**config.mk**
```make
export PLATFORM = asap7
export DESIGN_NAME = trees_acc_sequencer
export DESIGN_NICKNAME = d
export VERILOG_FILES = /design/src/rtl/trees_acc_sequencer.sv
export SDC_FILE = /design/constraint.sdc
export NUM_CORES = 1
export LEC_CHECK = 0
export BUFFER_PORTS_ARGS = -buffer_cell BUFx4_ASAP7_75t_R
export CAP_MARGIN = 10
export CORE_ASPECT_RATIO = 0.75
export CORE_MARGIN = 2
export CORE_UTILIZATION = 56
export CORNER = TC
export CTS_CLUSTER_SIZE = 16
export DETAILED_ROUTE_END_ITERATION = 16
export PLACE_DENSITY = 0.89
export SYNTH_ARGS = -nofsm -noshare
export SYNTH_HDL_FRONTEND = slang
export SYNTH_SLANG_ARGS = --single-unit
```
**constraint.sdc**
```tcl
# times in ps, capacitances in fF
create_clock -name clk -period 1605 [get_ports clk]
set_clock_uncertainty 15 [all_clocks]
set_input_delay 321 -clock clk [delete_from_list [all_inputs] [get_ports clk]]
set_output_delay 321 -clock clk [all_outputs]
set_load 2 [all_outputs]
```
**src/rtl/trees_acc_sequencer.sv**
```systemverilog
// rtl/trees_acc_sequencer.sv - command sequencer for the tree-ensemble ping-pong accelerator
// Turns a 64-bit word stream into tree/feature writes and returns packed predictions.
module trees_acc_sequencer #(
  parameter int N_TREES          = 16,
  parameter int N_NODE_AND_LEAFS = 256,
  parameter int N_FEATURE        = 32,
  parameter int MAX_BURST        = 5000,
  localparam int TW = $clog2(N_TREES),
  localparam int NW = $clog2(N_NODE_AND_LEAFS),
  localparam int FW = $clog2(MAX_BURST * N_FEATURE / 2),
  localparam int LW = $clog2(MAX_BURST) + 1
) (
  input  logic          clk,
  input  logic          rst,
  input  logic          cmd_valid,
  output logic          cmd_ready,
  input  logic          cmd_op,
  input  logic [LW-1:0] cmd_len,
  input  logic          in_valid,
  output logic          in_ready,
  input  logic [63:0]   in_data,
  output logic          out_valid,
  input  logic          out_ready,
  output logic [63:0]   out_data,
  output logic          out_last,
  output logic          cmd_done,
  output logic          cmd_err,
  output logic          busy,
  output logic          load_trees,
  output logic [TW-1:0] n_tree,
  output logic [NW-1:0] n_node,
  output logic [63:0]   tree_nodes,
  output logic          load_features,
  output logic [FW-1:0] feature_addr,
  output logic [63:0]   features2,
  output logic          start,
  output logic [LW-1:0] burst_len,
  input  logic          done,
  output logic [LW-1:0] prediction_addr,
  input  logic [63:0]   prediction
);

  typedef enum logic [2:0] {
    IDLE, LD_TREES, LD_FEAT, START, WAIT_DONE, RD_ADDR, RD_HOLD
  } state_t;

  localparam logic [TW-1:0] LAST_TREE = TW'(N_TREES - 1);
  localparam logic [NW-1:0] LAST_NODE = NW'(N_NODE_AND_LEAFS - 1);
  localparam logic [LW-1:0] MAX_LEN   = LW'(MAX_BURST);

  state_t        state_q, state_d;
  logic [TW-1:0] tree_q;
  logic [NW-1:0] node_q;
  logic [31:0]   word_q;
  logic [31:0]   feat_words_q;
  logic [31:0]   last_idx_q;
  logic [31:0]   rd_idx_q;
  logic          len_ok;
  logic          last_tree_word;
  logic          last_feat_word;

  assign len_ok          = (cmd_len != '0) && (cmd_len <= MAX_LEN);
  assign last_tree_word  = (tree_q == LAST_TREE) && (node_q == LAST_NODE);
  assign last_feat_word  = (word_q == feat_words_q - 32'd1);
  assign cmd_ready       = (state_q == IDLE);
  assign in_ready        = (state_q == LD_TREES) || (state_q == LD_FEAT);
  assign busy            = (state_q != IDLE);
  assign prediction_addr = LW'(rd_idx_q);

  always_comb begin
    state_d = state_q;
    case (state_q)
      IDLE: begin
        if (cmd_valid) begin
          if (!cmd_op)     state_d = LD_TREES;
          else if (len_ok) state_d = LD_FEAT;
        end
      end
      LD_TREES:  if (in_valid && last_tree_word) state_d = IDLE;
      LD_FEAT:   if (in_valid && last_feat_word) state_d = START;
      START:     state_d = WAIT_DONE;
      WAIT_DONE: if (done) state_d = RD_ADDR;
      RD_ADDR:   state_d = RD_HOLD;
      RD_HOLD:   if (out_ready) state_d = out_last ? IDLE : RD_ADDR;
      default:   state_d = IDLE;
    endcase
  end

  always_ff @(posedge clk or posedge rst) begin
    if (rst) begin
      state_q       <= IDLE;
      tree_q        <= '0;
      node_q        <= '0;
      word_q        <= '0;
      feat_words_q  <= '0;
      last_idx_q    <= '0;
      rd_idx_q      <= '0;
      out_valid     <= 1'b0;
      out_data      <= '0;
      out_last      <= 1'b0;
      cmd_done      <= 1'b0;
      cmd_err       <= 1'b0;
      load_trees    <= 1'b0;
      n_tree        <= '0;
      n_node        <= '0;
      tree_nodes    <= '0;
      load_features <= 1'b0;
      feature_addr  <= '0;
      features2     <= '0;
      start         <= 1'b0;
      burst_len     <= '0;
    end else begin
      state_q       <= state_d;
      cmd_done      <= 1'b0;
      cmd_err       <= 1'b0;
      load_trees    <= 1'b0;
      load_features <= 1'b0;
      start         <= 1'b0;
      case (state_q)
        IDLE: begin
          if (cmd_valid) begin
            tree_q <= '0;
            node_q <= '0;
            word_q <= '0;
            if (cmd_op) begin
              if (cmd_len == '0) begin
                cmd_done <= 1'b1;
              end else if (!len_ok) begin
                cmd_err <= 1'b1;
              end else begin
                burst_len    <= cmd_len;
                feat_words_q <= 32'(cmd_len) * 32'(N_FEATURE / 2);
                last_idx_q   <= ((32'(cmd_len) + 32'd7) >> 3) - 32'd1;
              end
            end
          end
        end
        LD_TREES: begin
          if (in_valid) begin
            load_trees <= 1'b1;
            n_tree     <= tree_q;
            n_node     <= node_q;
            tree_nodes <= in_data;
            // node index wraps into the tree index: k/N and k%N without a divider
            if (node_q == LAST_NODE) begin
              node_q <= '0;
              tree_q <= tree_q + 1'b1;
            end else begin
              node_q <= node_q + 1'b1;
            end
            if (last_tree_word) cmd_done <= 1'b1;
          end
        end
        LD_FEAT: begin
          if (in_valid) begin
            load_features <= 1'b1;
            feature_addr  <= FW'(word_q);
            features2     <= in_data;
            word_q        <= word_q + 32'd1;
          end
        end
        START: start <= 1'b1;
        WAIT_DONE: if (done) rd_idx_q <= '0;
        RD_ADDR: begin
          out_data  <= prediction;
          out_valid <= 1'b1;
          out_last  <= (rd_idx_q == last_idx_q);
        end
        RD_HOLD: begin
          if (out_ready) begin
            out_valid <= 1'b0;
            out_last  <= 1'b0;
            if (out_last) cmd_done <= 1'b1;
            else          rd_idx_q <= rd_idx_q + 32'd1;
          end
        end
        default: ;
      endcase
    end
  end

endmodule

```
# Word-level counts from Yosys, hierarchy flattened
# Index checks and enable logic that the tools add are counted.
# classes
n_bitwise	1
add_sub_neg	7
n_eq_ne	20
n_lt_le_gt_ge	1
n_reduce_logical	22
n_mux	44
# op_table
operator	n
32-bit 2-to-1 mux	5
32-bit one-hot mux with 2 select lines	2
32-bit by 1-bit adder with 32-bit output, second input constant	2
32-bit == test	2
3-bit 2-to-1 mux	8
8-bit 2-to-1 mux	3
3-bit one-hot mux with 7 select lines	1
18-bit by 1-bit subtractor with 19-bit output, second input constant	1
1-bit 2-to-1 mux	17
8-bit one-hot mux with 2 select lines	1
14-bit by 3-bit adder with 15-bit output, second input constant	1
14-bit by 13-bit <= comparator with 1-bit output, second input constant	1
14-bit logical NOT	1
2-bit != test, second input constant	7
14-bit nonzero test	1
12-bit by 1-bit subtractor with 13-bit output, second input constant	1
4-bit 2-to-1 mux	3
3-bit == test, second input constant	3
8-bit by 1-bit adder with 8-bit output, second input constant	1
8-bit == test, second input constant	1
4-bit one-hot mux with 2 select lines	1
4-bit AND reduction	2
2-bit nonzero test	4
3-bit by 2-bit == test with 1-bit output, second input constant	2
other kinds (16)	24
# word_totals
output_inout_bits	259
wordCells	115
regBits	353
in_bits	149

# Depth between registers and ports, before layout
# Gate-level depths: netlist of run 1.
# depth
word_depth	7
depth_mapped	10

# Worst setup path before layout of run 1
# Ideal clock, no wire load.
# synth_path
path_type	input to register
from	input port cmd_len[6]
to	register last_idx_q[5]
t_arrival_ps	583.8
setup_ps	18.9
cell_stages	8
setup_slack_ps	987.4
path_cell_list	BUFx2 -> OR4x1 -> OR4x1 -> NOR2x1 -> NOR2x1 -> NAND2x1 -> BUFx2 -> OA21x2
# synth_via
elab_chain_cells	3
# synth_rtl
item	line	rtl
start, declared	18	input logic [LW-1:0] cmd_len,
branches (longest 3 deep; another with 14-bit by 3-bit adder with 15-bit output)	--	
end signal, assigned	133	last_idx_q <= ((32'(cmd_len) + 32'd7) >> 3) - 32'd1;
end, declared	56	logic [31:0] last_idx_q;
# Several ways; the timed one is not identified.
# A chain may end at the register's enable or synchronous reset.

# Final worst setup path of run 1
# layout_path
from	register state_q[1]
to	output port in_ready
# layout_via
elab_chain_cells	2
# layout_rtl
item	line	rtl
start, declared	51	state_t state_q, state_d;
start signal, assigned	113	state_q <= state_d;
3-bit by 1-bit == test with 1-bit output / 3-bit by 2-bit == test with 1-bit output (equally long branches)	66	assign in_ready = (state_q == LD_TREES) || (state_q == LD_FEAT);
1-bit logical OR (*)	66	
end, declared	20	output logic in_ready,
# Mark *: on every way between the ends. The rest lies on a longest branch, timed or not.

==> flow_metrics.tcl, run 1 <==
set metrics [dict create \
    slowest_delay_ps 110 \
    n_antenna_cell 0 \
    holdCritPathClass "flip-flop to flip-flop" \
    grt_util_all_layers_pct 11.3 \
    yosysUniqueCellTypes 32 \
    p_leak_nw 233 \
    slew_violations 0 \
    setup_violations 0 \
    area_growth_pct 26.5 \
    start_kind "flip-flop" \
    crit_buf_inv 2 \
    synthFlopType "DFFASRHQNx1" \
    post_cts_resized 0 \
    crit_cells 4 \
    clk_latency_ps 93 \
    initial_core_util_pct 56.9 \
    min_period_ps 687 \
    io-pin-count 408 \
    postCtsHoldBufs 0 \
    cp_cell_sequence "INVx1 -> AND2x2 -> OR2x2 -> BUFx4" \
    cts.sinks 333 \
    switching_share_pct 32.9 \
    synth_cells 1608 \
    r2r_start "state_q[1]$_DFFE_PP0P_" \
    p_per_area_mw_per_mm2 4030 \
    dr.first_iter.drc_count 552 \
    finish.utilization_pct 71.9 \
    die_x_microns 27.7 \
    rr_worst_depth 8 \
    post_cts.repair.setup_buffers 0 \
    ir_drop_uv 1320 \
    timing.final.ws_setup_ps 918 \
    cts_htree_levels 1 \
    crit_path_end "in_ready" \
    yosys_warnings 1 \
    reg2reg_slack_ps 1100 \
    p_seq_share_pct 35.9 \
    gp_congestion 0.590 \
    timing.fmax_mhz 1460 \
    p_sw_uw 395 \
    fin_tns_setup_ps 0 \
    synthArstFlopShare_pct 100 \
    drive_gt1_share_pct 45.0 \
    p_int_uw 804 \
    worstMarginPinSlew_ps 300 \
    num_rows 65 \
    drv_cap 0 \
    hold_viol 0 \
    grt_max_degree 114 \
    hpwl_microns 4430 \
    crit_arrival_ps 351 \
    slowest_stage "DFFASRHQNx1" \
    rsz0062_at_grt "no" \
    cts_made_buffers 24 \
    dieArea_sq_um 602 \
    startpoint "state_q[1]$_DFFE_PP0P_" \
    grt_pass1_vias 15576 \
    die_h_microns 21.8 \
    grt_pass1_wl_microns 8830 \
    cp_max_fo 14 \
    synth_common_cells "DFFASRHQNx1 (333), INVx1 (289), OA21x2 (248)" \
    yosys.area.top_type_share_pct 53.6 \
    synth_area_leader_cell "DFFASRHQNx1" \
    place_ws_ps 839 \
    ys_ff_latch 333 \
    yosys.cell_count.top_type "DFFASRHQNx1" \
    fillers 1800 \
    ant_nets 0 \
    reg2reg_to "tree_q[3]$_DFFE_PP0P_" \
    endpoint_kind "primary output" \
    power_frac_clock_pct 15.5 \
    port_buffers 407 \
    fin_crit_sh_pct 42.8 \
    wirelength_microns 5880 \
    root_buffer "BUFx8" \
    overflow 0 \
    vias 17253 \
    yosys-top-cells-area "DFFASRHQNx1 (54%), OA21x2 (11%), OR2x2 (7.9%), INVx1 (5.4%), XNOR2x2 (2.7%)" \
    crit_required_ps 1269 \
    nNetsFinal 2446 \
    routedWlPerCell_microns 2.42 \
    netlist_area_sq_um 236 \
    tritoncts "done" \
    dr.pass1.iters 4 \
    core-area_sq_um 414 \
    clk_pin_slew_ps 14 \
    drc 0 \
    slew_headroom_pct 6.39 \
    synth.avg_cell_area_sq_um 0.146 \
    cp_top_family "flip-flops" \
    cts_buffer_depth 3 \
    path_class "flip-flop to primary output" \
    status "finished, final reports clean" \
    via_per_inst 7.11 \
    comb_power_share_pct 48.6 \
    ys_seq_area_share_pct 53.6 \
]
[state kept, by name, summed over array words and instances, names as in the netlist, 3 cells and up]
register,cells
n_tree,4
feat_words_q,14
feature_addr,17
n_node,8
tree_nodes,64
node_q,8
tree_q,4
word_q,32
state_q,3
features2,64
rd_idx_q,32
last_idx_q,12
out_data,64
[power groups by stage]
stage	clock [mW]	combinational [mW]	sequential, mW
final	0.186	0.583	0.431
after global placement	0	0.575	0.433
after global routing	0.195	0.606	0.435
after CTS	0.187	0.584	0.431
after detailed placement	0	0.580	0.435
after floorplan	0	0.370	0.429
[logic make-up after synthesis]
kind of cell	share of synthesized area [%]
simple gates	19.1
buf+inv	8.07
compound gates	14.9
flops	53.6
xor+xnor	4.29
other cells	0.0186
[metrics by stage]
step           instance area [sq um]  hold WS, ps  instances  total power [mW]
2_1_floorplan                    250         41.0       1940             0.799
3_3_place_gp                     290         43.3       2401              1.01
3_5_place_dp                     290         44.9       2401              1.02
4_1_cts                          298         44.6       2427              1.20
5_1_grt                          298         45.6       2427              1.24
6_report                         298         43.7       2427              1.20
[worst reg2reg max path: stages, from the launching register on]
cell and delay (ps):
DFFASRHQNx1 110, INVx1 56, OR4x1 57, BUFx3 69
AO21x1 62, OR4x1 52, NOR2x1 21, AND3x1 27
AO21x1 17
[how the worst min path moves through the flow]
stage                           startpoint                           to  cells past startpoint
5_1_grt        feature_addr[0]$_DFFE_PP0P_  feature_addr[0]$_DFFE_PP0P_                      1
3_3_place_gp   feature_addr[0]$_DFFE_PP0P_  feature_addr[0]$_DFFE_PP0P_                      1
4_1_cts        feature_addr[0]$_DFFE_PP0P_  feature_addr[0]$_DFFE_PP0P_                      1
2_1_floorplan  feature_addr[0]$_DFFE_PP0P_  feature_addr[0]$_DFFE_PP0P_                      1
3_5_place_dp   feature_addr[0]$_DFFE_PP0P_  feature_addr[0]$_DFFE_PP0P_                      1
6_report       feature_addr[0]$_DFFE_PP0P_  feature_addr[0]$_DFFE_PP0P_                      1
[layer usage]
layer,up-vias,routed length (microns),track usage [%]
M3,1544,2800,22.5
M4,317,933,5.10
M2,9298,1800,24.7
M5,2,335,3.42
M6,0,6,0.122
M1,6092,-,-
M7,-,0,0
[cells in the final DEF (no fill, tap or decap), types with 2 or more instances in the layout]
cell type / netlist / routed
OR5x1: 12 / 12
AND5x1: 9 / 9
NOR2x1: 19 / 19
BUFx8: 0 / 3
XOR2x2: 24 / 24
OAI22x1: 2 / 2
BUFx3: 2 / 9
AO32x1: 3 / 3
XNOR2x2: 39 / 39
AO21x1: 36 / 36
OR3x1: 32 / 32
AND2x2: 40 / 40
NAND2x1: 71 / 71
OAI21x1: 25 / 25
AND2x4: 2 / 2
BUFx16f: 0 / 22
INVx2: 1 / 2
OA211x2: 13 / 13
INVx3: 0 / 2
OA21x2: 248 / 248
AOI211x1: 2 / 2
AOI21x1: 8 / 8
BUFx4: 0 / 407
OR4x1: 22 / 22
NOR3x1: 2 / 2
AND4x1: 21 / 21
OR4x2: 3 / 3
TIEHIx1: 1 / 333
DFFASRHQNx1: 333 / 333
OR2x2: 213 / 213
AND3x1: 49 / 49
INVx1: 289 / 285
[layout make-up]
type | instances | area (sq um) | area share [%]
tap | 130 | 3.79 | 1.27
inverter | 290 | 12.8 | 4.30
timing repair buffer | 417 | 42.5 | 14.3
clock buffer | 26 | 7.79 | 2.61
multi-input combinational | 898 | 90.2 | 30.3
tie | 333 | 14.6 | 4.89
sequential | 333 | 126 | 42.4
No activity file was read; power rests on OpenSTA's default activity.
==> run 2, diff against run 1 <==
Settings changed: ABC_AREA set to 1, CORE_UTILIZATION 56 to 51, PLACE_DENSITY 0.89 to 0.85.
Clock period 1605 ps to 600 ps, I/O delays scaled along.
==> run 2 against run 1 <==
Net effect:
- the run now ends with max-slew violations unresolved
- sequential share of layout area is 1.5 points lower
- die area up 12%
- cell count rose by 9.4%
- critical endpoint unchanged
- largest cell class unchanged
==> flow_metrics.tcl, run 2 <==
set metrics [dict create \
    p_per_area_mw_per_mm2 9790 \
    io-pin-count 408 \
    dr_wl_m3_microns 2970 \
    synth.avg_cell_area_sq_um 0.136 \
    timing.fmax_mhz 2080 \
    holdCritPathClass "primary input to asynchronous set/reset pin" \
    die_h_microns 23.0 \
    yosys.area.top_type_share_pct 51.6 \
    tritoncts "done" \
    place_inst 2626 \
    synth_area_leader_cell "DFFASRHQNx1" \
    violations "max-slew violations" \
    start_kind "flip-flop" \
    postCtsHoldBufs 0 \
    place_ws_ps 110 \
    yosys-top-cells-area "DFFASRHQNx1 (52%), AO21x1 (9.9%), AND3x1 (7.5%), NOR2x1 (6.8%), INVx1 (6.5%)" \
    drv_cap 0 \
    yosys_warnings 1 \
    die_x_microns 29.3 \
    dieArea_sq_um 673 \
    gp_congestion 0.590 \
    min_period_ps 481 \
    area_growth_pct 26.2 \
    drc 0 \
    grt_pass1_vias 16716 \
    synthArstFlopShare_pct 100 \
    vias 18580 \
    dr_wl_m4_microns 988 \
    stdcell_count 2654 \
    cts_htree_levels 1 \
    num_rows 69 \
    crit_arrival_ps 346 \
    ant_nets 0 \
    cts.sinks 333 \
    slew_headroom_pct -8.03 \
    ys_ff_latch 333 \
    initial_core_util_pct 52.1 \
    hold_viol 0 \
    yosys.cell_count.top_type "INVx1" \
    overflow 0 \
    routedWlPerCell_microns 2.39 \
    crit_required_ps 465 \
    synth_common_cells "INVx1 (366), DFFASRHQNx1 (333), AO21x1 (278)" \
    m2_length_microns 1980 \
    largest_registers "features2 (64), out_data (64), tree_nodes (64)" \
    post_cts_resized 0 \
    r2r_start "state_q[1]$_DFFE_PP0P_" \
    rsz0062_at_grt "no" \
    cts_buffer_depth 3 \
    mostFrequentLayoutCells "BUFx4 (407), INVx1 (365), DFFASRHQNx1 (333), TIEHIx1 (333), AO21x1 (278)" \
    via_per_inst 7.00 \
    ir_drop_uv 3320 \
    hpwl_microns 4820 \
    endpoint_kind "primary output" \
    root_buffer "BUFx8" \
    p_leak_nw 225 \
    finish.utilization_pct 65.8 \
    slew_violations 71 \
    clk_pin_slew_ps 14 \
    dr.pass1.iters 4 \
    dr.first_iter.drc_count 468 \
    final_common_cell "BUFx4" \
    setup_violations 0 \
    nNetsFinal 2630 \
    clk_latency_ps 93 \
    grt_util_all_layers_pct 10.9 \
    status "finished, violations left" \
    netlist_area_sq_um 245 \
    synth_cells 1796 \
    yosysUniqueCellTypes 36 \
    core-area_sq_um 470 \
    timing.final.ws_setup_ps 119 \
    drive_gt1_share_pct 22.9 \
    ys_seq_area_share_pct 51.6 \
    grt_max_degree 143 \
    path_class "flip-flop to primary output" \
    startpoint "state_q[1]$_DFFE_PP0P_" \
    cp_max_fo 18 \
    fin_crit_sh_pct 80.1 \
    cts_made_buffers 24 \
    port_buffers 407 \
    synthFlopType "DFFASRHQNx1" \
    whs_ps 23.5 \
    n_antenna_cell 0 \
    fin_tns_setup_ps 0 \
    post_cts.repair.setup_buffers 0 \
    wirelength_microns 6360 \
    grt_pass1_wl_microns 9510 \
    worstMarginPinSlew_ps 346 \
]
==> run 2: changes by cell type in the layout (fill, tap and decap cells not counted), moves of 80 or more <==
cell,change
AO21x1,+242
NOR2x1,+170
AND3x1,+160
OA21x2,-222
OR2x2,-211
INVx1,+80
==> run 2: report_power, final <==
| part | switching [mW] | total, mW | internal [mW] | leakage, nW |
|---|---|---|---|---|
| logic | 0.761 | 1.48 | 0.720 | 160 |
| clock network | 0.227 | 0.501 | 0.274 | 12.3 |
| registers | 0.143 | 1.04 | 0.901 | 53.2 |
| total | 1.13 | 3.03 | 1.89 | 225 |
==> run 2: critical path, cell delays in order (launching register included) <==
cell	delay [ps]
DFFASRHQNx1	78
INVx2	24
AND3x1	28
BUFx3	38
INVx1	31
NAND2x1	22
BUFx4	29
==> run 2: area by class of cell <==
class                      instances  area (sq um)
multi-input combinational        991          94.7
fill                            2219           161
tap                              173          5.04
sequential                       333           126
timing repair buffer             423          44.0
clock buffer                      26          7.79
inverter                         375          16.6
tie                              333          14.6
==> run 2: path summary, 6_finish.rpt <==
path | endpoint | slack (ps) | cells past startpoint
worst min register to register | out_valid$_DFFE_PP0P_ | 42 | 1
min in group clk | out_data[52]$_DFFE_PP0P_ | 38 | 2
worst max-delay path | in_ready | 119 | 6
worst min-delay path | out_data[7]$_DFFE_PP0P_ | 23 | 2
max in group asynchronous | word_q[11]$_DFFE_PP0P_ | 299 | 4
worst max register to register | last_idx_q[2]$_DFFE_PP0P_ | 139 | 9
==> run 2: cell families after synthesis <==
family / count (synthesis) / synth area share, %
xor gates and xnor gates: 29 / 1.90
AOI/OAI and AO/OA: 383 / 15.0
other: 1 / 0.0179
buffers and inverters: 471 / 9.70
DFF: 333 / 51.6
and+or+nand+nor: 579 / 21.8
==> run 2: routing by layer <==
| layer | share of wire [%] | GRT usage [%] |
|---|---|---|
| M2 | 31 | 23.6 |
| M3 | 47 | 21.3 |
| M4 | 16 | 4.97 |
| M5 | 6.6 | 3.82 |
| M6 | 0 | 0 |
| M7 | 0 | 0 |
==> run 2: per-stage QoR <==
stage | power [mW] | cell area [sq um]
after floorplan | 2.01 | 259
after global placement | 2.50 | 300
after detailed placement | 2.53 | 300
after CTS | 3.03 | 308
after global routing | 3.13 | 309
final | 3.03 | 309
==> run 3, diff against run 2 <==
Settings changed: CORE_UTILIZATION 51 to 56, PLACE_DENSITY 0.85 to 0.88.
Clock period 600 ps to 480 ps, I/O delays scaled along.
==> run 3 against run 2 <==
Net effect:
- total power is 25% higher
- worst hold slack worse by 20 ps
- via count is 0.24% higher
- cell count is 1.4% lower
- critical path type unchanged
- sequential cell count stayed put
- the run still ends with max-slew violations unresolved
- critical path depth is 1 lower
- largest cell class unchanged
- die area is 7.6% lower
==> flow_metrics.tcl, run 3 (synthesized netlist as in run 2, its figures left out) <==
set metrics [dict create \
    status "finished, violations left" \
    violations "max-slew violations" \
    drive_gt1_share_pct 23.0 \
    slowest_stage "DFFASRHQNx1" \
    io-pin-count 408 \
    grt_pass1_wl_microns 9480 \
    fin_crit_sh_pct 86.8 \
    m3_usage_pct 23.8 \
    final_common_cell "BUFx4" \
    dr_wl_m3_microns 3010 \
    hold_viol 0 \
    slowest_delay_ps 78 \
    wirelength_microns 6330 \
    slew_headroom_pct -10.5 \
    crit_required_ps 369 \
    mostFrequentLayoutCells "BUFx4 (407), INVx1 (365), DFFASRHQNx1 (333), TIEHIx1 (333), AO21x1 (278)" \
    dieArea_sq_um 622 \
    port_buffers 407 \
    hpwl_microns 4830 \
    via_per_inst 7.12 \
    clk_pin_slew_ps 15 \
    holdCritPathClass "primary input to asynchronous set/reset pin" \
    place_ws_ps 33.1 \
    post_cts_resized 0 \
    grt_util_all_layers_pct 11.9 \
    cts.sinks 333 \
    gr-usage-m4_pct 5.42 \
    postCtsHoldBufs 0 \
    nNetsFinal 2633 \
    endpoint_kind "primary output" \
    root_buffer "BUFx8" \
    p_per_area_mw_per_mm2 12300 \
    num_rows 66 \
    finalInstanceArea_sq_um 308 \
    area_growth_pct 25.8 \
    p_leak_nw 226 \
    ir_drop_uv 4780 \
    initial_core_util_pct 57.0 \
    largest_registers "features2 (64), out_data (64), tree_nodes (64)" \
    ant_nets 0 \
    total_power_mw 3.78 \
    drv_cap 0 \
    grt_pass1_vias 16587 \
    cts_htree_levels 1 \
    dr.first_iter.drc_count 665 \
    rsz0062_at_grt "no" \
    die_x_microns 28.1 \
    m2_length_microns 1920 \
    use_m2_pct 25.4 \
    gp_congestion 0.579 \
    clk_latency_ps 94 \
    core-area_sq_um 429 \
    setup_violations 0 \
    drc 0 \
    cts_buffer_depth 3 \
    vias 18625 \
    grt-busiest-layer "M2" \
    die_h_microns 22.1 \
    start_kind "flip-flop" \
    cp_max_fo 5 \
    tritoncts "done" \
    crit_arrival_ps 306 \
    timing.fmax_mhz 2400 \
    dr_wl_m4_microns 1010 \
    fin_tns_setup_ps 0 \
    cts_made_buffers 24 \
    post_cts.repair.setup_buffers 0 \
    grt_max_degree 132 \
    placed_area_sq_um 300 \
    cp_cell_sequence "INVx2 -> AND3x1 -> INVx1 -> NAND2x1 -> BUFx4" \
    timing.final.ws_setup_ps 63.2 \
    worstMarginPinSlew_ps 354 \
    overflow 0 \
    min_period_ps 417 \
    slew_violations 52 \
    n_antenna_cell 0 \
    dr.pass1.iters 4 \
    path_class "flip-flop to primary output" \
    routedWlPerCell_microns 2.42 \
]
run 3: changes by cell type in the layout (fill, tap and decap cells not counted), sizes merged:
cell  delta
BUF      +3
run 3: per-layer routing:
layer	vias up	part of all wire, %
M1	6678	-
M2	9910	30
M3	1701	48
M4	334	16
M5	2	6.2
M6	0	0
M7	-	0
run 3: path summary, 6_finish.rpt:
kind	end	startpoint	slack, ps	cells after the start
max	in_ready	state_q[1]$_DFFE_PP0P_	63	5
min	features2[49]$_DFFE_PP0P_	rst	4	2
max reg2reg	rd_idx_q[25]$_DFFE_PP0P_	state_q[2]$_DFFE_PP0P_	70	11
min reg2reg	feature_addr[0]$_DFFE_PP0P_	feature_addr[0]$_DFFE_PP0P_	43	1
max in group asynchronous	tree_nodes[58]$_DFFE_PP0P_	rst	246	3
min in group clk	out_data[59]$_DFFE_PP0P_	prediction[59]	16	2
run 3: through the flow:
step	hold WS (ps)	util [%]	instances
floorplan	39.9	-	2128
global placement	43.8	69.8	2589
detailed placement	43.9	69.8	2589
CTS	12.3	71.6	2615
global route	6.86	71.7	2616
finish	3.86	71.7	2616
run 3: area by class of cell:
type | count | area, sq um
Sequential cell | 333 | 126
Fill cell | 1921 | 121
Multi-Input combinational cell | 991 | 94.7
Timing Repair Buffer | 426 | 44.1
Inverter | 375 | 16.6
Tie cell | 333 | 14.6
Clock buffer | 26 | 7.79
Tap cell | 132 | 3.85
run 3: worst max-delay path, delay by kind of cell, from the launching register on:
kind / cells / cell delay (ps)
AND/OR/NAND/NOR: 2 / 59
flip-flops: 1 / 78
buffers and inverters: 3 / 76
run 3: power breakdown:
part	leakage (nW)	total [mW]	switching, mW	internal (mW)
Clock	12.3	0.624	0.281	0.342
Combinational	160	1.85	0.953	0.899
Sequential	53.2	1.30	0.176	1.13
Total	226	3.78	1.41	2.37
